$ cat config.mk
export PLATFORM = ihp-sg13g2
export DESIGN_NAME = multdiv_ctrl
export DESIGN_NICKNAME = d
export VERILOG_FILES = /design/src/rtl/multdiv_ctrl.sv
export SDC_FILE = /design/constraint.sdc
export NUM_CORES = 1
export LEC_CHECK = 0
export BUFFER_PORTS_ARGS = -buffer_cell sg13g2_buf_2
export CAP_MARGIN = 20
export CORE_MARGIN = 20
export CORE_UTILIZATION = 40
export CTS_BUF_LIST = sg13g2_buf_2 sg13g2_buf_4 sg13g2_buf_8
export DETAILED_ROUTE_END_ITERATION = 10
export PLACE_DENSITY = 0.73
export SLEW_MARGIN = 10
export SYNTH_ARGS = -nofsm -noshare
export SYNTH_HDL_FRONTEND = slang
export SYNTH_SLANG_ARGS = --single-unit
$ cat constraint.sdc
create_clock -name clk -period 1.1 [get_ports clk]
set_input_delay 0 -clock clk [delete_from_list [all_inputs] [get_ports clk]]
set_output_delay 0 -clock clk [all_outputs]
set_load 0.03 [all_outputs]
$ cat src/rtl/multdiv_ctrl.sv
// Sequencer for the shared multiply/divide unit: latches operands, steps the
// shared iteration counter and captures the datapath result with a ready pulse.
module multdiv_ctrl #(
    parameter int unsigned MULT_CYCLES = 17,
    parameter int unsigned DIV_CYCLES  = 33
) (
    input  logic        clk,
    input  logic        resetn,
    input  logic        ctrl_MULT,
    input  logic        ctrl_DIV,
    input  logic [31:0] data_operandA,
    input  logic [31:0] data_operandB,
    input  logic [31:0] mult_product,
    input  logic        mult_overflow,
    input  logic [31:0] div_quotient,
    output logic [31:0] mult_a,
    output logic [31:0] mult_b,
    output logic [31:0] div_a,
    output logic [31:0] div_b,
    output logic [31:0] counter,
    output logic [31:0] data_result,
    output logic        data_exception,
    output logic        data_resultRDY,
    output logic        busy
);

    typedef enum logic [2:0] {
        S_IDLE,
        S_MULT,
        S_DIV,
        S_DIVZ,
        S_DONE
    } state_e;

    state_e      state_q, state_d;
    logic [5:0]  counter_q, counter_d;
    logic [31:0] mult_a_q, mult_a_d;
    logic [31:0] mult_b_q, mult_b_d;
    logic [31:0] div_a_q, div_a_d;
    logic [31:0] div_b_q, div_b_d;
    logic [31:0] result_q, result_d;
    logic        exc_q, exc_d;

    // A start pulse overrides whatever is in flight, so it is decoded ahead of
    // the per-state behaviour; MULT has priority over DIV.
    always_comb begin
        state_d   = state_q;
        counter_d = counter_q;
        mult_a_d  = mult_a_q;
        mult_b_d  = mult_b_q;
        div_a_d   = div_a_q;
        div_b_d   = div_b_q;
        result_d  = result_q;
        exc_d     = exc_q;

        if (ctrl_MULT) begin
            mult_a_d  = data_operandA;
            mult_b_d  = data_operandB;
            counter_d = '0;
            state_d   = S_MULT;
        end else if (ctrl_DIV) begin
            div_a_d   = data_operandA;
            div_b_d   = data_operandB;
            counter_d = '0;
            state_d   = (data_operandB == '0) ? S_DIVZ : S_DIV;
        end else begin
            case (state_q)
                S_IDLE: counter_d = '0;
                S_MULT: begin
                    if (counter_q == 6'(MULT_CYCLES)) begin
                        result_d  = mult_product;
                        exc_d     = mult_overflow;
                        counter_d = '0;
                        state_d   = S_DONE;
                    end else begin
                        counter_d = counter_q + 6'd1;
                    end
                end
                S_DIV: begin
                    if (counter_q == 6'(DIV_CYCLES)) begin
                        result_d  = div_quotient;
                        exc_d     = 1'b0;
                        counter_d = '0;
                        state_d   = S_DONE;
                    end else begin
                        counter_d = counter_q + 6'd1;
                    end
                end
                S_DIVZ: begin
                    result_d  = '0;
                    exc_d     = 1'b1;
                    counter_d = '0;
                    state_d   = S_DONE;
                end
                S_DONE: begin
                    counter_d = '0;
                    state_d   = S_IDLE;
                end
                default: begin
                    counter_d = '0;
                    state_d   = S_IDLE;
                end
            endcase
        end
    end

    always_ff @(posedge clk or negedge resetn) begin
        if (!resetn) begin
            state_q   <= S_IDLE;
            counter_q <= '0;
            mult_a_q  <= '0;
            mult_b_q  <= '0;
            div_a_q   <= '0;
            div_b_q   <= '0;
            result_q  <= '0;
            exc_q     <= 1'b0;
        end else begin
            state_q   <= state_d;
            counter_q <= counter_d;
            mult_a_q  <= mult_a_d;
            mult_b_q  <= mult_b_d;
            div_a_q   <= div_a_d;
            div_b_q   <= div_b_d;
            result_q  <= result_d;
            exc_q     <= exc_d;
        end
    end

    assign mult_a         = mult_a_q;
    assign mult_b         = mult_b_q;
    assign div_a          = div_a_q;
    assign div_b          = div_b_q;
    assign counter        = {26'd0, counter_q};
    assign data_result    = result_q;
    assign data_exception = exc_q;
    assign data_resultRDY = (state_q == S_DONE);
    assign busy           = (state_q == S_MULT) || (state_q == S_DIV) || (state_q == S_DIVZ);

endmodule

$ cat ihp-sg13g2_excerpts/config.mk
# From ihp-sg13g2/config.mk (excerpt)
# The design's config.mk overrides what is set with ?=.
export DONT_USE_CELLS += \
sg13g2_lgcp_1 \
sg13g2_sighold \
sg13g2_slgcp_1 \
sg13g2_dfrbp_2
export IO_PLACER_V ?= Metal2
export IO_PLACER_H ?= Metal3
export CORE_MARGIN ?= 17.5
export PLACE_DENSITY ?= 0.65
export MIN_ROUTING_LAYER    ?= Metal2
export MAX_ROUTING_LAYER    ?= Metal5
$ cat ihp-sg13g2_excerpts/tech.lef
# From ihp-sg13g2/lef/sg13g2_tech.lef (excerpt)
LAYER Metal2
  TYPE ROUTING ;
  DIRECTION VERTICAL ;
  PITCH 0.48 ;
  WIDTH 0.20 ;
END Metal2
LAYER Metal3
  TYPE ROUTING ;
  DIRECTION HORIZONTAL ;
  PITCH 0.42 ;
  WIDTH 0.20 ;
END Metal3
LAYER Metal4
  TYPE ROUTING ;
  DIRECTION VERTICAL ;
  PITCH 0.48 ;
  WIDTH 0.20 ;
END Metal4
LAYER Metal5
  TYPE ROUTING ;
  DIRECTION HORIZONTAL ;
  PITCH 0.42 ;
  WIDTH 0.20 ;
END Metal5
# From ihp-sg13g2/lef/sg13g2_stdcell.lef (excerpt)
SITE CoreSite
  CLASS CORE ;
  SIZE 0.48 BY 3.78 ;
END CoreSite
$ cat ihp-sg13g2_excerpts/setRC.tcl
# From ihp-sg13g2/setRC.tcl (excerpt)
# Resistance in kohm and capacitance in pF, per um of wire. Final timing uses extracted values instead.
set_layer_rc -layer Metal2 -resistance 2.53519E-03 -capacitance 1.69121E-04
set_layer_rc -layer Metal3 -resistance 1.54329E-03 -capacitance 1.82832E-04
set_layer_rc -layer Metal4 -resistance 6.31424E-04 -capacitance 1.66454E-04
set_layer_rc -layer Metal5 -resistance 6.84051E-04 -capacitance 8.57431E-05
set_wire_rc -signal -resistance 2.07259E-03 -capacitance 1.73072E-04
set_wire_rc -clock -resistance 2.48603E-03 -capacitance 1.44812E-04
$ cat ihp-sg13g2_excerpts/cells.lib
/* An excerpt, not the whole library; the values are those that the flow read. It holds, for a
   selection of cell families, the type with the most total area after synthesis of the first run.
   Some cells of the worst setup path after synthesis of the first run are included. Some of that
   path's arcs have their delay table, in full. Where several tables fit an arc's edges, the slowest
   sets its delay; tables that set no delay on this path are left out. The other tables are samples,
   cut to their first index points. Other cells, attributes and tables are omitted. */
/* ihp-sg13g2/lib/sg13g2_stdcell_typ_1p20V_25C.lib */
library (sg13g2_stdcell_typ_1p20V_25C) {
  delay_model : table_lookup;
  capacitive_load_unit (1,pf);
  leakage_power_unit : "1pW";
  time_unit : "1ns";
  voltage_unit : "1V";
  input_threshold_pct_fall : 50;
  input_threshold_pct_rise : 50;
  nom_temperature : 25;
  nom_voltage : 1.2;
  output_threshold_pct_fall : 50;
  output_threshold_pct_rise : 50;
  slew_lower_threshold_pct_fall : 20;
  slew_lower_threshold_pct_rise : 20;
  slew_upper_threshold_pct_fall : 80;
  slew_upper_threshold_pct_rise : 80;
  operating_conditions (sg13g2_stdcell_typ_1p20V_25C) {
    process : 1;
    temperature : 25;
    voltage : 1.2;
  }
  lu_table_template (TIMING_DELAY_7x7ds1) {
    variable_1 : input_net_transition;
    variable_2 : total_output_net_capacitance;
  }
  power_lut_template (passive_POWER_7x1ds1) {
    variable_1 : input_transition_time;
  }
  cell (sg13g2_a21oi_2) {
    area : 14.5152;
    cell_leakage_power : 228.946;
    pin (Y) {
      direction : "output";
      function : "!((A1*A2)+B1)";
    }
    pin (A1) {
      direction : "input";
      capacitance : 0.00581304;
    }
    pin (A2) {
      direction : "input";
      capacitance : 0.00608028;
    }
    pin (B1) {
      direction : "input";
      capacitance : 0.00564011;
    }
  }
  cell (sg13g2_a22oi_1) {
    area : 10.8486;
    pin (Y) {
      direction : "output";
      function : "!((A1*A2)+(B1*B2))";
      timing () {
        related_pin : "B2";
        timing_sense : negative_unate;
        timing_type : combinational;
        when : "(A1 * !A2)";
        cell_fall (TIMING_DELAY_7x7ds1) {
          index_1 ("0.0186, 0.0966, 0.174, 0.3294, 0.6408, 1.263, 2.5074");
          index_2 ("0.001, 0.0234, 0.039, 0.0648, 0.108, 0.18, 0.3");
          values ( \
            "0.0346027, 0.128508, 0.192537, 0.297978, 0.474808, 0.768829, 1.25867", \
            "0.0598503, 0.170419, 0.23514, 0.340913, 0.517417, 0.811947, 1.30177", \
            "0.0741788, 0.206527, 0.275347, 0.382694, 0.559502, 0.853616, 1.34394", \
            "0.0935818, 0.263053, 0.343488, 0.461037, 0.642365, 0.936887, 1.42612", \
            "0.1207, 0.346919, 0.449692, 0.590871, 0.795374, 1.10384, 1.59528", \
            "0.156251, 0.466003, 0.601299, 0.786018, 1.0386, 1.39681, 1.92503", \
            "0.202641, 0.623543, 0.812434, 1.06019, 1.39482, 1.84742, 2.47895" \
          );
        }
      }
    }
    pin (A1) {
      direction : "input";
      capacitance : 0.00310361;
    }
    pin (A2) {
      direction : "input";
      capacitance : 0.00309569;
    }
    pin (B1) {
      direction : "input";
      capacitance : 0.00303787;
    }
    pin (B2) {
      direction : "input";
      capacitance : 0.00301539;
    }
  }
  cell (sg13g2_buf_1) {
    area : 7.2576;
    cell_leakage_power : 110.317;
    pin (X) {
      direction : "output";
      function : "A";
    }
    pin (A) {
      direction : "input";
      capacitance : 0.00226339;
    }
  }
  cell (sg13g2_dfrbpq_1) {
    area : 48.9888;
    cell_leakage_power : 510.516;
    pin (Q) {
      direction : "output";
      function : "IQ";
      timing () {
        related_pin : "CLK";
        timing_sense : non_unate;
        timing_type : rising_edge;
        cell_fall (TIMING_DELAY_7x7ds1) {
          index_1 ("0.0186, 0.0966, 0.174, 0.3294, 0.6408, 1.263, 2.5074");
          index_2 ("0.001, 0.0234, 0.039, 0.0648, 0.108, 0.18, 0.3");
          values ( \
            "0.154285, 0.209118, 0.243731, 0.300859, 0.396453, 0.555453, 0.820278", \
            "0.191894, 0.246853, 0.281603, 0.338701, 0.434144, 0.593605, 0.857955", \
            "0.217177, 0.272107, 0.306819, 0.363899, 0.459339, 0.618299, 0.883161", \
            "0.253708, 0.308658, 0.343414, 0.400468, 0.495945, 0.654813, 0.919667", \
            "0.304544, 0.359502, 0.394272, 0.451322, 0.546755, 0.705678, 0.97054", \
            "0.373717, 0.428682, 0.463415, 0.520528, 0.615938, 0.774976, 1.03977", \
            "0.460282, 0.51517, 0.549932, 0.607023, 0.702482, 0.861511, 1.12629" \
          );
        }
      }
    }
    pin (CLK) {
      direction : "input";
      capacitance : 0.00276968;
      internal_power () {
        rise_power (passive_POWER_7x1ds1) {
          index_1 ("0.0186, 0.0966");
          values ( \
            "0.0110468, 0.0106605" \
          );
        }
      }
    }
    pin (D) {
      direction : "input";
      capacitance : 0.00141962;
    }
    pin (RESET_B) {
      direction : "input";
      capacitance : 0.00508666;
    }
    ff (IQ,IQN) {
      clear : "RESET_B'";
      clocked_on : "CLK";
      next_state : "D";
    }
  }
  cell (sg13g2_mux2_1) {
    area : 18.144;
    cell_leakage_power : 246.339;
    pin (X) {
      direction : "output";
      function : "(!S*A0)+(S*A1)";
    }
    pin (A0) {
      direction : "input";
      capacitance : 0.00278055;
    }
    pin (A1) {
      direction : "input";
      capacitance : 0.00288461;
    }
    pin (S) {
      direction : "input";
      capacitance : 0.00505031;
    }
  }
  cell (sg13g2_nor2b_1) {
    area : 9.072;
    cell_leakage_power : 130.258;
    pin (Y) {
      direction : "output";
      function : "!(A+!B_N)";
    }
    pin (A) {
      direction : "input";
      capacitance : 0.00292348;
    }
    pin (B_N) {
      direction : "input";
      capacitance : 0.00226593;
    }
  }
}
# Cells and area after synthesis of the first run, for the excerpt's cell types
# synth_cell_usage
lib_cell,n,area_um2
dfrbpq_1,170,8328.1
mux2_1,161,2921.2
a21oi_2,30,435.5
a22oi_1,33,358.0
nor2b_1,34,308.4
buf_1,41,297.6
other types (27),126,1313.6
all cells,595,13962.4

# Cell delays on the worst setup path before layout of the first run
# OpenSTA, ideal clock, no wires.
# synth_path_start
path_kind,flip-flop to flip-flop
launch_clock_arrival_ns,0.0000
# synth_arcs
lib_cell,pins,edge_in_out,input_transition_ns,fanout,output_load_pF,arc_delay_ns,out_arrival_ns
dfrbpq_1,CLK->Q,rise->fall,0.0000,5,0.0439,0.2456,0.2456
or2_1,A->X,fall->fall,0.1398,1,0.0036,0.1411,0.3867
buf_4,A->X,fall->fall,0.0323,4,0.0148,0.0786,0.4653
nor4_2,B->Y,fall->rise,0.0269,2,0.0061,0.1397,0.6050
or3_1,B->X,rise->rise,0.1181,1,0.0039,0.1166,0.7216
buf_4,A->X,rise->rise,0.0304,7,0.0380,0.1074,0.8291
buf_8,A->X,rise->rise,0.0545,10,0.0308,0.0850,0.9141
a22oi_1,B2->Y,rise->fall,0.0303,1,0.0014,0.0402,0.9543
# synth_path_end
arrival_ns,0.9543
t_required_ns,0.9732
slack_ns,0.0189

==> summary.txt, run 1 <==
Yosys
  – Synth Flop Type: dfrbpq_1
  – Synth warn: 1
  – Compound-cell area share of the yosys netlist: 6.31%
  – Cell Area, Synth: 0.0140 mm^2
  – Synth area leader: dfrbpq_1
  – Share of the synthesized area in the top cell type: 59.6%
  – Top post-synthesis cells by area: dfrbpq_1 60%, mux2_1 21%, a21oi_2 3.1%
  – Sequential share of the synthesized area: 59.6%
  – Multiplexer share of the synthesized area: 20.9%
  – Largest family of logic cells by synthesized area: multiplexers
  – Fraction of synthesized cell area in xor and xnor cells: 0.312%
  – Syn_area_per_cell: roughly 23 um^2
  – Simple-gate share of the synthesized area: 7.28%
  – Synth unique cells: 33
  – Synth Instances: just under 600
  – FF+latch count, synth: 170

Finish
  – N_diodes: 0
  – Seq. cell area: 0.00833 mm^2
  – Multi-input logic area: about 0.0049 mm^2
  – Share of cells above drive strength 1: between 30% and 40%
  – FILL cells: roughly 1,600
  – Nets: 1,251
  – P&R area growth vs syn: 44.4%

Setup path
  – R2r endpoint: data_result[9]
  – Instance count on the critical path: 6
  – Worst setup SP type: flip-flop
  – R2R cell count: 6
  – Worst Path Buf+Inv: 2
  – CP top delay family: buffers and inverters
  – Max incr delay on CP: 0.22 ns
  – Reg-to-reg slack, setup: 0.06 ns
  – CP cell instances: nor2b_1 > buf_8 > buf_2 > mux2_1 > nor2_1 > a22oi_1
  – R2r startpoint: state_q[2]
  – Crit path DAT: 1.21 ns
  – Nature of the critical path endpoint: flip-flop
  – Worst Path Max Fanout: 8
  – Kind of critical path: flip-flop to flip-flop
  – Crit-path slowest cell: dfrbpq_1
  – CP required: between 1 and 1.5 ns

Timing
  – Slew Viols, Final: 0
  – Hold Vio Cnt, Final: 0
  – Min setup slack post-route: around 0.065 ns
  – Hold slack: 0.0346 ns
  – Fmax: 966 MHz
  – Tcrit/Tclk final: 94.1%
  – Final Setup Violations: 0
  – Relative slew slack: approximately nine tenths
  – Post-route minimum period: 1.04 ns
  – Max-fanout violation count: 1
  – Worst clock skew: 0.00544 ns
  – Worst-margin pin slew: 0.274 ns

GRT
  – Largest net degree at the start of global routing: 17
  – Metal4 usage in global routing: 0%
  – Metal3 GRT Util: 15.9%
  – First-pass GRT wire length: 55,300 um
  – Initial antenna violation count: 0
  – GR Util Metal2: 23.0%
  – GR peak layer: Metal2
  – Vias in the first global route: 6,950
  – GRT Resource Usage Total: about a tenth
  – Grt ovf: 0

Pwr
  – P_leak: 1050 nW
  – Sw Ratio: a little under a quarter
  – Max rail drop VDD: 11.9 mV
  – Pint: 0.0141 W
  – Tot Pwr: 0.0182 W
  – Sequential share of power: 53.3%
  – PD cells: 904 mW/mm^2
  – Sw Pwr: between 0.004 and 0.005 W
  – Combinational Power Share: 18.2%
  – Clock power share: 28.5%

CTS
  – CTS tree: built
  – CTS max path bufs: 3
  – CTS Root Buffer Type: buf_8
  – Clock-pin slew on the worst setup and hold paths: about 0.030 ns
  – Num CTS Buffers: 49
  – Worst-skew pair later-pin latency: 0.30 ns
  – H-tree Lvls: 5
  – Num Clock Sinks: between 150 and 200

Floorplan
  – Die Ht: around 230 um
  – Initial core utilization: 41.3%
  – Tap Cells: 0
  – Row count: 48
  – Core area: between 0.03 and 0.04 mm^2
  – Die span in x: approximately 230 um
  – Die area: 0.0515 mm^2
  – I/O Pins: 328

Worst hold path
  – Hold Path Sink: mult_b[3]
  – Hold_sp: ctrl_MULT
  – Hold depth: 3
  – Class of the worst hold path: primary input to flip-flop

Outcome
  – Outcome: finished with violations
  – Failing checks: fanout limit

Placement
  – PortBufs: 301
  – DP HPWL: 28,200 um
  – Post-Place Worst Slack: -0.0528 ns
  – GPL Wtd Cong: just over 0.6

Detailed routing
  – Detail Route Antenna Nets: 0
  – Vias: 6,322
  – DRT iter0 DRCs: approximately 210
  – WL per Instance: 34.0 um
  – Via density: 5.61
  – Routed Wire Length: 38,200 um
  – # DRC: 0
  – Router iterations before antenna repair: 6

Flow run
  – Max-cap check violation count: 0
==> cells in the final DEF (no fill, tap or decap), types with 4 or more instances in the layout <==
cell	instances
tielo	26
a21oi_2	30
dfrbpq_1	168
dlygate4sd3_1	98
buf_4	17
o21ai_1	4
nand2b_1	6
buf_2	326
nor4_1	6
a22oi_1	33
nor2_1	41
mux2_1	161
buf_1	68
nor2b_1	34
buf_8	58
inv_1	13
nor4_2	4
a21oi_1	4
==> cell usage after synthesis (2+ instances only) <==
| library cell | n |
|---|---|
| or3_1 | 3 |
| a21oi_2 | 30 |
| nor2b_1 | 34 |
| buf_2 | 15 |
| nand4_1 | 2 |
| nor3_1 | 3 |
| nor2_1 | 41 |
| buf_8 | 10 |
| xor2_1 | 3 |
| mux2_1 | 161 |
| buf_4 | 5 |
| inv_1 | 3 |
| o21ai_1 | 4 |
| and2_1 | 2 |
| buf_1 | 41 |
| nor4_1 | 9 |
| dfrbpq_1 | 170 |
| nand2b_1 | 6 |
| a22oi_1 | 33 |
| nand3_1 | 2 |
| nand2_1 | 3 |
| a21oi_1 | 4 |
==> logic make-up after synthesis <==
logic type             after synthesis
AND/OR/NAND/NOR                    113
flip-flops                         170
other                                1
buffers and inverters               75
AO/OA/AOI/OAI                       72
multiplexers                       161
XOR/XNOR                             3
==> how the worst max path moves through the flow <==
| stage | startpoint | slack (ns) | to |
|---|---|---|---|
| floorplan | counter_q[2] | 0.02 | data_result[10] |
| global placement | counter_q[2] | -0.03 | data_exception |
| detailed placement | counter_q[1] | -0.05 | data_exception |
| CTS | state_q[0] | 0.006 | data_resultRDY |
| global route | counter_q[4] | -0.006 | data_result[10] |
| finish | state_q[2] | 0.06 | data_result[9] |
==> worst register-to-register path, stage delays in order, from the launching register on <==
cell      delay, ns
dfrbpq_1       0.22
nor2b_1        0.11
buf_8          0.11
buf_2          0.15
mux2_1         0.19
nor2_1         0.07
a22oi_1        0.06
==> per-layer routing <==
layer   routed length (um)  up-vias
Metal5                   0        -
Metal4                 281        0
Metal3               18100       54
Metal2               19800     3024
Metal1                   -     3244
==> sequential cells by signal, indices dropped and copies added, names as in the netlist <==
signal	count
data_result	32
div_a	32
div_b	32
mult_a	32
mult_b	32
counter_q	6
state_q	3
data_exception	1
==> power by group through the flow <==
stage	clock network, W	registers (W)	logic (W)
after floorplan	0	0.0105	0.000936
after global placement	0	0.00975	0.00301
after detailed placement	0	0.00976	0.00305
after CTS	0.00521	0.00971	0.00327
after global routing	0.00551	0.00979	0.00349
final	0.00519	0.00972	0.00331
==> per-stage QoR <==
stage / instances / instance area [um^2] / TNS (ns) / utilization [%]
floorplan: 620 / 14100 / 0 / -
global placement: 965 / 17200 / -0.0510 / 50.9
detailed placement: 965 / 17200 / -0.117 / 50.9
CTS: 1123 / 20000 / 0 / 59.3
global route: 1126 / 20200 / -0.0114 / 59.7
finish: 1126 / 20200 / 0 / 59.7
==> layout make-up <==
cell class,instances,share of cell area [%]
Tie cell,26,0.936
Inverter,4,0.117
Multi-Input combinational cell,349,24.3
Sequential cell,170,41.3
Clock inverter,10,0.270
Timing Repair Buffer,518,27.3
Clock buffer,49,5.73
==> timing repair <==
action	4_1_cts	5_1_grt
gates resized for setup	1	21
endpoints found under the setup margin	7	34
hold buffers	98	0
setup buffers	1	3
endpoints found under the hold margin	163	0
pin swaps	0	3
cloned	0	0
Power figures use the tool's default switching activity.
==> inputs of run 2 (changes only) <==
==> constraint.sdc (replaced) <==
create_clock -name clk -period 1.3 [get_ports clk]
set_input_delay 0 -clock clk [delete_from_list [all_inputs] [get_ports clk]]
set_output_delay 0 -clock clk [all_outputs]
set_load 0.03 [all_outputs]
==> summary.txt, run 2 (synthesis results as in run 1) <==
Outcome
  – Outcome: finished with violations (unchanged)
  – Failing checks: fanout limit (unchanged)

CTS
  – Clock-pin slew on the worst setup and hold paths: 0.03 ns (about the same)
  – H-tree Lvls: 5 (unchanged)
  – CTS tree: built (unchanged)
  – Num CTS Buffers: 49 (unchanged)
  – CTS Root Buffer Type: buf_8 (unchanged)
  – Worst-skew pair later-pin latency: 0.31 ns (was 0.30 ns)
  – Num Clock Sinks: 170 (unchanged)
  – CTS max path bufs: 3 (unchanged)

Detailed routing
  – Router iterations before antenna repair: 4 (was 6)
  – WL per Instance: 34.2 um (was 34.0 um)
  – Via density: 5.69 (was 5.61)
  – Routed Wire Length: 38,000 um (was 38,200 um)
  – DRT iter0 DRCs: 320 (was 208)
  – # DRC: 0 (unchanged)
  – Vias: 6,309 (was 6,322)
  – Detail Route Antenna Nets: 0 (unchanged)

Setup path
  – CP top delay family: buffers and inverters (unchanged)
  – Worst setup SP type: flip-flop (unchanged)
  – Reg-to-reg slack, setup: 0.1 ns (was 0.06 ns)
  – Crit path DAT: 1.37 ns (was 1.21 ns)
  – CP cell instances: or2_1 > nor3_1 > buf_4 > buf_2 > a21oi_2 > a22oi_1 (was nor2b_1 > buf_8 > buf_2 > mux2_1 > nor2_1 > a22oi_1)
  – Nature of the critical path endpoint: flip-flop (unchanged)
  – Crit-path slowest cell: dfrbpq_1 (unchanged)
  – Max incr delay on CP: 0.21 ns (was 0.22 ns)
  – CP required: 1.47 ns (was 1.27 ns)
  – Kind of critical path: flip-flop to flip-flop (unchanged)
  – Worst Path Max Fanout: 8 (unchanged)
  – Worst Path Buf+Inv: 2 (unchanged)

Floorplan
  – Tap Cells: 0 (unchanged)
  – I/O Pins: 328 (unchanged)
  – Row count: 48 (unchanged)
  – Die span in x: 227 um (unchanged)
  – Die Ht: 227 um (unchanged)
  – Initial core utilization: 41.3% (unchanged)
  – Core area: 0.0338 mm^2 (unchanged)
  – Die area: 0.0515 mm^2 (unchanged)

GRT
  – Vias in the first global route: 6,827 (was 6,950)
  – GRT Resource Usage Total: 9.56% (about the same)
  – Largest net degree at the start of global routing: 17 (unchanged)
  – Grt ovf: 0 (unchanged)
  – First-pass GRT wire length: 55,100 um (was 55,300 um)
  – Initial antenna violation count: 0 (unchanged)

Worst hold path
  – Class of the worst hold path: primary input to flip-flop (unchanged)

Finish
  – Share of cells above drive strength 1: 37.8% (was 39.3%)
  – Nets: 1,234 (was 1,251)
  – Commonest non-fill, non-tap cell in the layout: buf_2 (unchanged)
  – Most frequent cells in the layout: 324 x buf_2, 170 x dfrbpq_1, 161 x mux2_1 (was 326 x buf_2, 168 x dfrbpq_1, 161 x mux2_1)
  – P&R area growth vs syn: 41.8% (was 44.4%)
  – N_diodes: 0 (unchanged)
  – FILL cells: 1,630 (was 1,587)

Timing
  – Worst-margin pin slew: 0.296 ns (was 0.274 ns)
  – Fmax: 832 MHz (was 966 MHz)
  – Final Setup Violations: 0 (unchanged)
  – Worst clock skew: 0.00714 ns (was 0.00544 ns)
  – Slew Viols, Final: 0 (unchanged)
  – Relative slew slack: 88.2% (was 89.1%)
  – Unrepaired setup endpoints after global routing: no
  – Tcrit/Tclk final: 92.4% (was 94.1%)
  – Setup TNS: 0 ns (unchanged)
  – Post-route minimum period: 1.20 ns (was 1.04 ns)
  – Max-fanout violation count: 1 (unchanged)
  – Hold Vio Cnt, Final: 0 (unchanged)

Flow run
  – Max-cap check violation count: 0 (unchanged)

Pwr
  – PD cells: 777 mW/mm^2 (was 904 mW/mm^2)
  – P_leak: 1060 nW (was 1050 nW)
  – Tot Pwr: 0.0154 W (was 0.0182 W)
  – Max rail drop VDD: 11.3 mV (was 11.9 mV)

Placement
  – GPL Wtd Cong: 0.619 (was 0.617)
  – PortBufs: 301 (unchanged)
  – DP HPWL: 27,900 um (was 28,200 um)
-- run 2: cell count changes in the layout (fill, tap and decap cells not counted), sizes merged --
| cell | previous run | this run |
|---|---|---|
| dlygate4sd3 | 98 | 92 |
| buf | 469 | 458 |
-- run 2: path summary, 6_finish.rpt --
path | from | endpoint | depth (start not counted)
worst min register to register | data_result[22] | data_result[22] | 2
min in group asynchronous | resetn | mult_b[15] | 2
worst min-delay path | mult_product[16] | data_result[16] | 4
max in group asynchronous | resetn | div_a[21] | 4
worst max register to register | counter_q[2] | data_result[4] | 6
worst max-delay path | counter_q[2] | data_result[4] | 6
-- run 2: what timing repair did --
action	in CTS	in global routing
endpoints found under the setup margin	0	8
setup buffers	0	0
hold buffers	92	0
resized for setup	0	2
hold endpoints to repair	157	0
-- run 2: metal layers --
layer | share of wire, % | GRT usage, % | wire [um]
Metal4 | 1.8 | 0.214 | 698
Metal3 | 47 | 16.1 | 18000
Metal2 | 51 | 22.6 | 19300
Metal5 | 0 | 0 | 0
-- run 2: final cells by class --
cell class                      instances  area (um^2)  area share (%)
Multi-Input combinational cell        349         4860            24.6
Timing Repair Buffer                  501         5190            26.2
Clock inverter                         10         54.4           0.275
Inverter                                4         23.6           0.119
Clock buffer                           49         1160            5.84
Tie cell                               26          189           0.953
Sequential cell                       170         8330            42.1
-- run 2: worst min-delay path, delay by kind of cell --
kind,cells,cell delay (ns)
multiplexers,1,0.10
AO/OA/AOI/OAI,1,0.06
buffers and inverters,1,0.05
AND/OR/NAND/NOR,1,0.04
-- run 2: through the flow --
step | utilization [%] | setup slack (ns) | hold WS [ns] | instance area [um^2] | instances
floorplan | - | 0.219 | 0.0970 | 14100 | 620
global placement | 50.5 | 0.149 | 0.197 | 17100 | 957
detailed placement | 50.6 | 0.00731 | 0.198 | 17100 | 958
CTS | 58.6 | 0.00666 | 0.000602 | 19800 | 1109
global route | 58.6 | 0.00224 | 0.00331 | 19800 | 1109
finish | 58.6 | 0.0983 | 0.0164 | 19800 | 1109
-- run 2: power breakdown --
part / internal [W] / total, W / switching [W]
registers: 0.00791 / 0.00822 / 0.000307
logic: 0.00121 / 0.00278 / 0.00157
clock network: 0.00278 / 0.00440 / 0.00161
total: 0.0119 / 0.0154 / 0.00349
==> inputs of run 3 (changes only) <==
--- a/config.mk
+++ b/config.mk
@@ -12,6 +12,7 @@
 export CTS_BUF_LIST = sg13g2_buf_2 sg13g2_buf_4 sg13g2_buf_8
 export DETAILED_ROUTE_END_ITERATION = 10
 export PLACE_DENSITY = 0.73
+export RECOVER_POWER = 50
 export SLEW_MARGIN = 10
 export SYNTH_ARGS = -nofsm -noshare
 export SYNTH_HDL_FRONTEND = slang
==> summary.txt, run 3 (synthesis results as in run 1) <==
Pwr
  – PD cells: 780 mW/mm^2 (was 777 mW/mm^2)
  – Max rail drop VDD: 13.1 mV (was 11.3 mV)
  – Tot Pwr: 0.0153 W (was 0.0154 W)
  – P_leak: 1060 nW (about the same)

Setup path
  – Reg-to-reg slack, setup: 0.10 ns (was 0.1 ns)
  – Crit path DAT: 1.42 ns (was 1.37 ns)
  – CP required: 1.48 ns (was 1.47 ns)
  – R2R cell count: 6 (unchanged)
  – Nature of the critical path endpoint: flip-flop (unchanged)
  – R2r endpoint: data_result[4] (unchanged)
  – Worst setup SP type: primary input (was flip-flop)
  – Worst Path Max Fanout: 8 (unchanged)
  – R2r startpoint: counter_q[2] (unchanged)
  – Kind of critical path: primary input to flip-flop (was flip-flop to flip-flop)

Timing
  – Relative slew slack: 88.3% (was 88.2%)
  – Worst clock skew: 0.00553 ns (was 0.00714 ns)
  – Worst-margin pin slew: 0.294 ns (was 0.296 ns)
  – Fmax: 809 MHz (was 832 MHz)
  – Slew Viols, Final: 0 (unchanged)
  – Hold Vio Cnt, Final: 0 (unchanged)
  – Post-route minimum period: 1.24 ns (was 1.20 ns)
  – Final Setup Violations: 0 (unchanged)
  – Tcrit/Tclk final: 95.1% (was 92.4%)
  – Unrepaired setup endpoints after global routing: no (unchanged)
  – Setup TNS: 0 ns (unchanged)
  – Max-fanout violation count: 1 (unchanged)

Detailed routing
  – Detail Route Antenna Nets: 0 (unchanged)
  – # DRC: 0 (unchanged)
  – DRT iter0 DRCs: 290 (was 320)
  – Routed Wire Length: 37,900 um (was 38,000 um)
  – WL per Instance: 34.2 um (about the same)
  – Vias: 6,315 (was 6,309)
  – Router iterations before antenna repair: 4 (unchanged)
  – Via density: 5.69 (about the same)

Finish
  – P&R area growth vs syn: 40.5% (was 41.8%)
  – Commonest non-fill, non-tap cell in the layout: buf_2 (unchanged)
  – Seq. cell area: 0.00833 mm^2 (unchanged)
  – Share of cells above drive strength 1: 29.4% (was 37.8%)
  – N_diodes: 0 (unchanged)
  – Final Cell Area: 0.0196 mm^2 (was 0.0198 mm^2)
  – Most frequent cells in the layout: 232 x buf_2, 170 x dfrbpq_1, 168 x buf_1 (was 324 x buf_2, 170 x dfrbpq_1, 161 x mux2_1)
  – Non-Filler Instances: 1,109 (unchanged)
  – Multi-input logic area: 0.00486 mm^2 (unchanged)
  – Nets: 1,234 (unchanged)
  – FILL cells: 1,676 (was 1,630)

Placement
  – PortBufs: 301 (unchanged)
  – Post-Place Cells: 958 (unchanged)
  – DP HPWL: 27,900 um (unchanged)
  – GPL Wtd Cong: 0.619 (unchanged)
  – Cell area after placement: 0.0171 mm^2 (unchanged)

CTS
  – Setup repair bufs after CTS: 0 (unchanged)
  – Worst-skew pair later-pin latency: 0.31 ns (about the same)
  – CTS tree: built (unchanged)
  – CTS max path bufs: 3 (unchanged)
  – CTS Root Buffer Type: buf_8 (unchanged)
  – Num CTS Buffers: 49 (unchanged)
  – H-tree Lvls: 5 (unchanged)
  – Clock-pin slew on the worst setup and hold paths: 0.03 ns (about the same)
  – Num Clock Sinks: 170 (unchanged)

GRT
  – Grt ovf: 0 (unchanged)
  – Largest net degree at the start of global routing: 17 (unchanged)
  – Vias in the first global route: 6,827 (unchanged)
  – Initial antenna violation count: 0 (unchanged)
  – GRT Resource Usage Total: 9.56% (unchanged)
  – First-pass GRT wire length: 55,100 um (unchanged)

Floorplan
  – Row count: 48 (unchanged)
  – Initial core utilization: 41.3% (unchanged)
  – I/O Pins: 328 (unchanged)
  – Die span in x: 227 um (unchanged)
  – Tap Cells: 0 (unchanged)
  – Die area: 0.0515 mm^2 (unchanged)
  – Core area: 0.0338 mm^2 (unchanged)
  – Die Ht: 227 um (unchanged)

Worst hold path
  – Class of the worst hold path: primary input to flip-flop (unchanged)
  – Hold_sp: mult_product[16] (unchanged)
  – Hold depth: 4 (unchanged)
  – Hold Path Sink: data_result[16] (unchanged)

Outcome
  – Failing checks: fanout limit (unchanged)
  – Outcome: finished with violations (unchanged)

Flow run
  – Max-cap check violation count: 0 (unchanged)
run 3: cell types whose count changed in the layout (fill, tap and decap cells not counted):
cell | before | now
buf_2 | 324 | 232
buf_1 | 75 | 168
buf_8 | 55 | 54
run 3: through the flow:
| stage | utilization, % | setup WS, ns | hold WS (ns) |
|---|---|---|---|
| finish | 58.1 | 0.0633 | 0.0192 |
| global route | 58.1 | 0.00224 | 0.00331 |
| CTS | 58.6 | 0.00666 | 0.000602 |
| detailed placement | 50.6 | 0.00731 | 0.198 |
| global placement | 50.5 | 0.149 | 0.197 |
| floorplan | - | 0.219 | 0.0970 |
run 3: routing by layer:
layer   global-route usage (%)  wire length (um)
Metal2                    22.6             19300
Metal3                    16.1             18000
Metal4                   0.214               636
Metal5                       0                 0
run 3: report_power, final:
part,switching (W),internal (W)
clock network,0.00161,0.00278
logic,0.00157,0.00112
registers,0.000300,0.00791
total,0.00348,0.0118
run 3: what timing repair did:
| action | CTS | global route |
|---|---|---|
| gates resized for setup | 0 | 2 |
| endpoints found under the setup margin | 0 | 8 |
| endpoints found under the hold margin | 157 | 0 |
| hold buffers | 92 | 0 |
run 3: how the worst max path moves through the flow:
stage | from | to | slack [ns] | cells past startpoint
2_1_floorplan | counter_q[2] | data_result[10] | 0.22 | 7
3_3_place_gp | state_q[1] | data_result[6] | 0.15 | 6
3_5_place_dp | counter_q[2] | data_result[4] | 0.007 | 6
4_1_cts | counter_q[2] | data_result[4] | 0.007 | 6
5_1_grt | counter_q[2] | data_result[4] | 0.002 | 6
6_report | ctrl_MULT | mult_a[3] | 0.06 | 6
run 3: critical path, stage by stage:
cell,delay (ns)
dlygate4sd3_1,0.37
buf_2,0.13
buf_1,0.21
buf_1,0.20
buf_1,0.28
mux2_1,0.23
run 3: layout make-up:
| class | instances | area share [%] |
|---|---|---|
| Clock buffer | 49 | 5.89 |
| Multi-Input combinational cell | 349 | 24.8 |
| Inverter | 4 | 0.120 |
| Clock inverter | 10 | 0.277 |
| Tie cell | 26 | 0.962 |
| Timing Repair Buffer | 501 | 25.5 |
| Sequential cell | 170 | 42.5 |
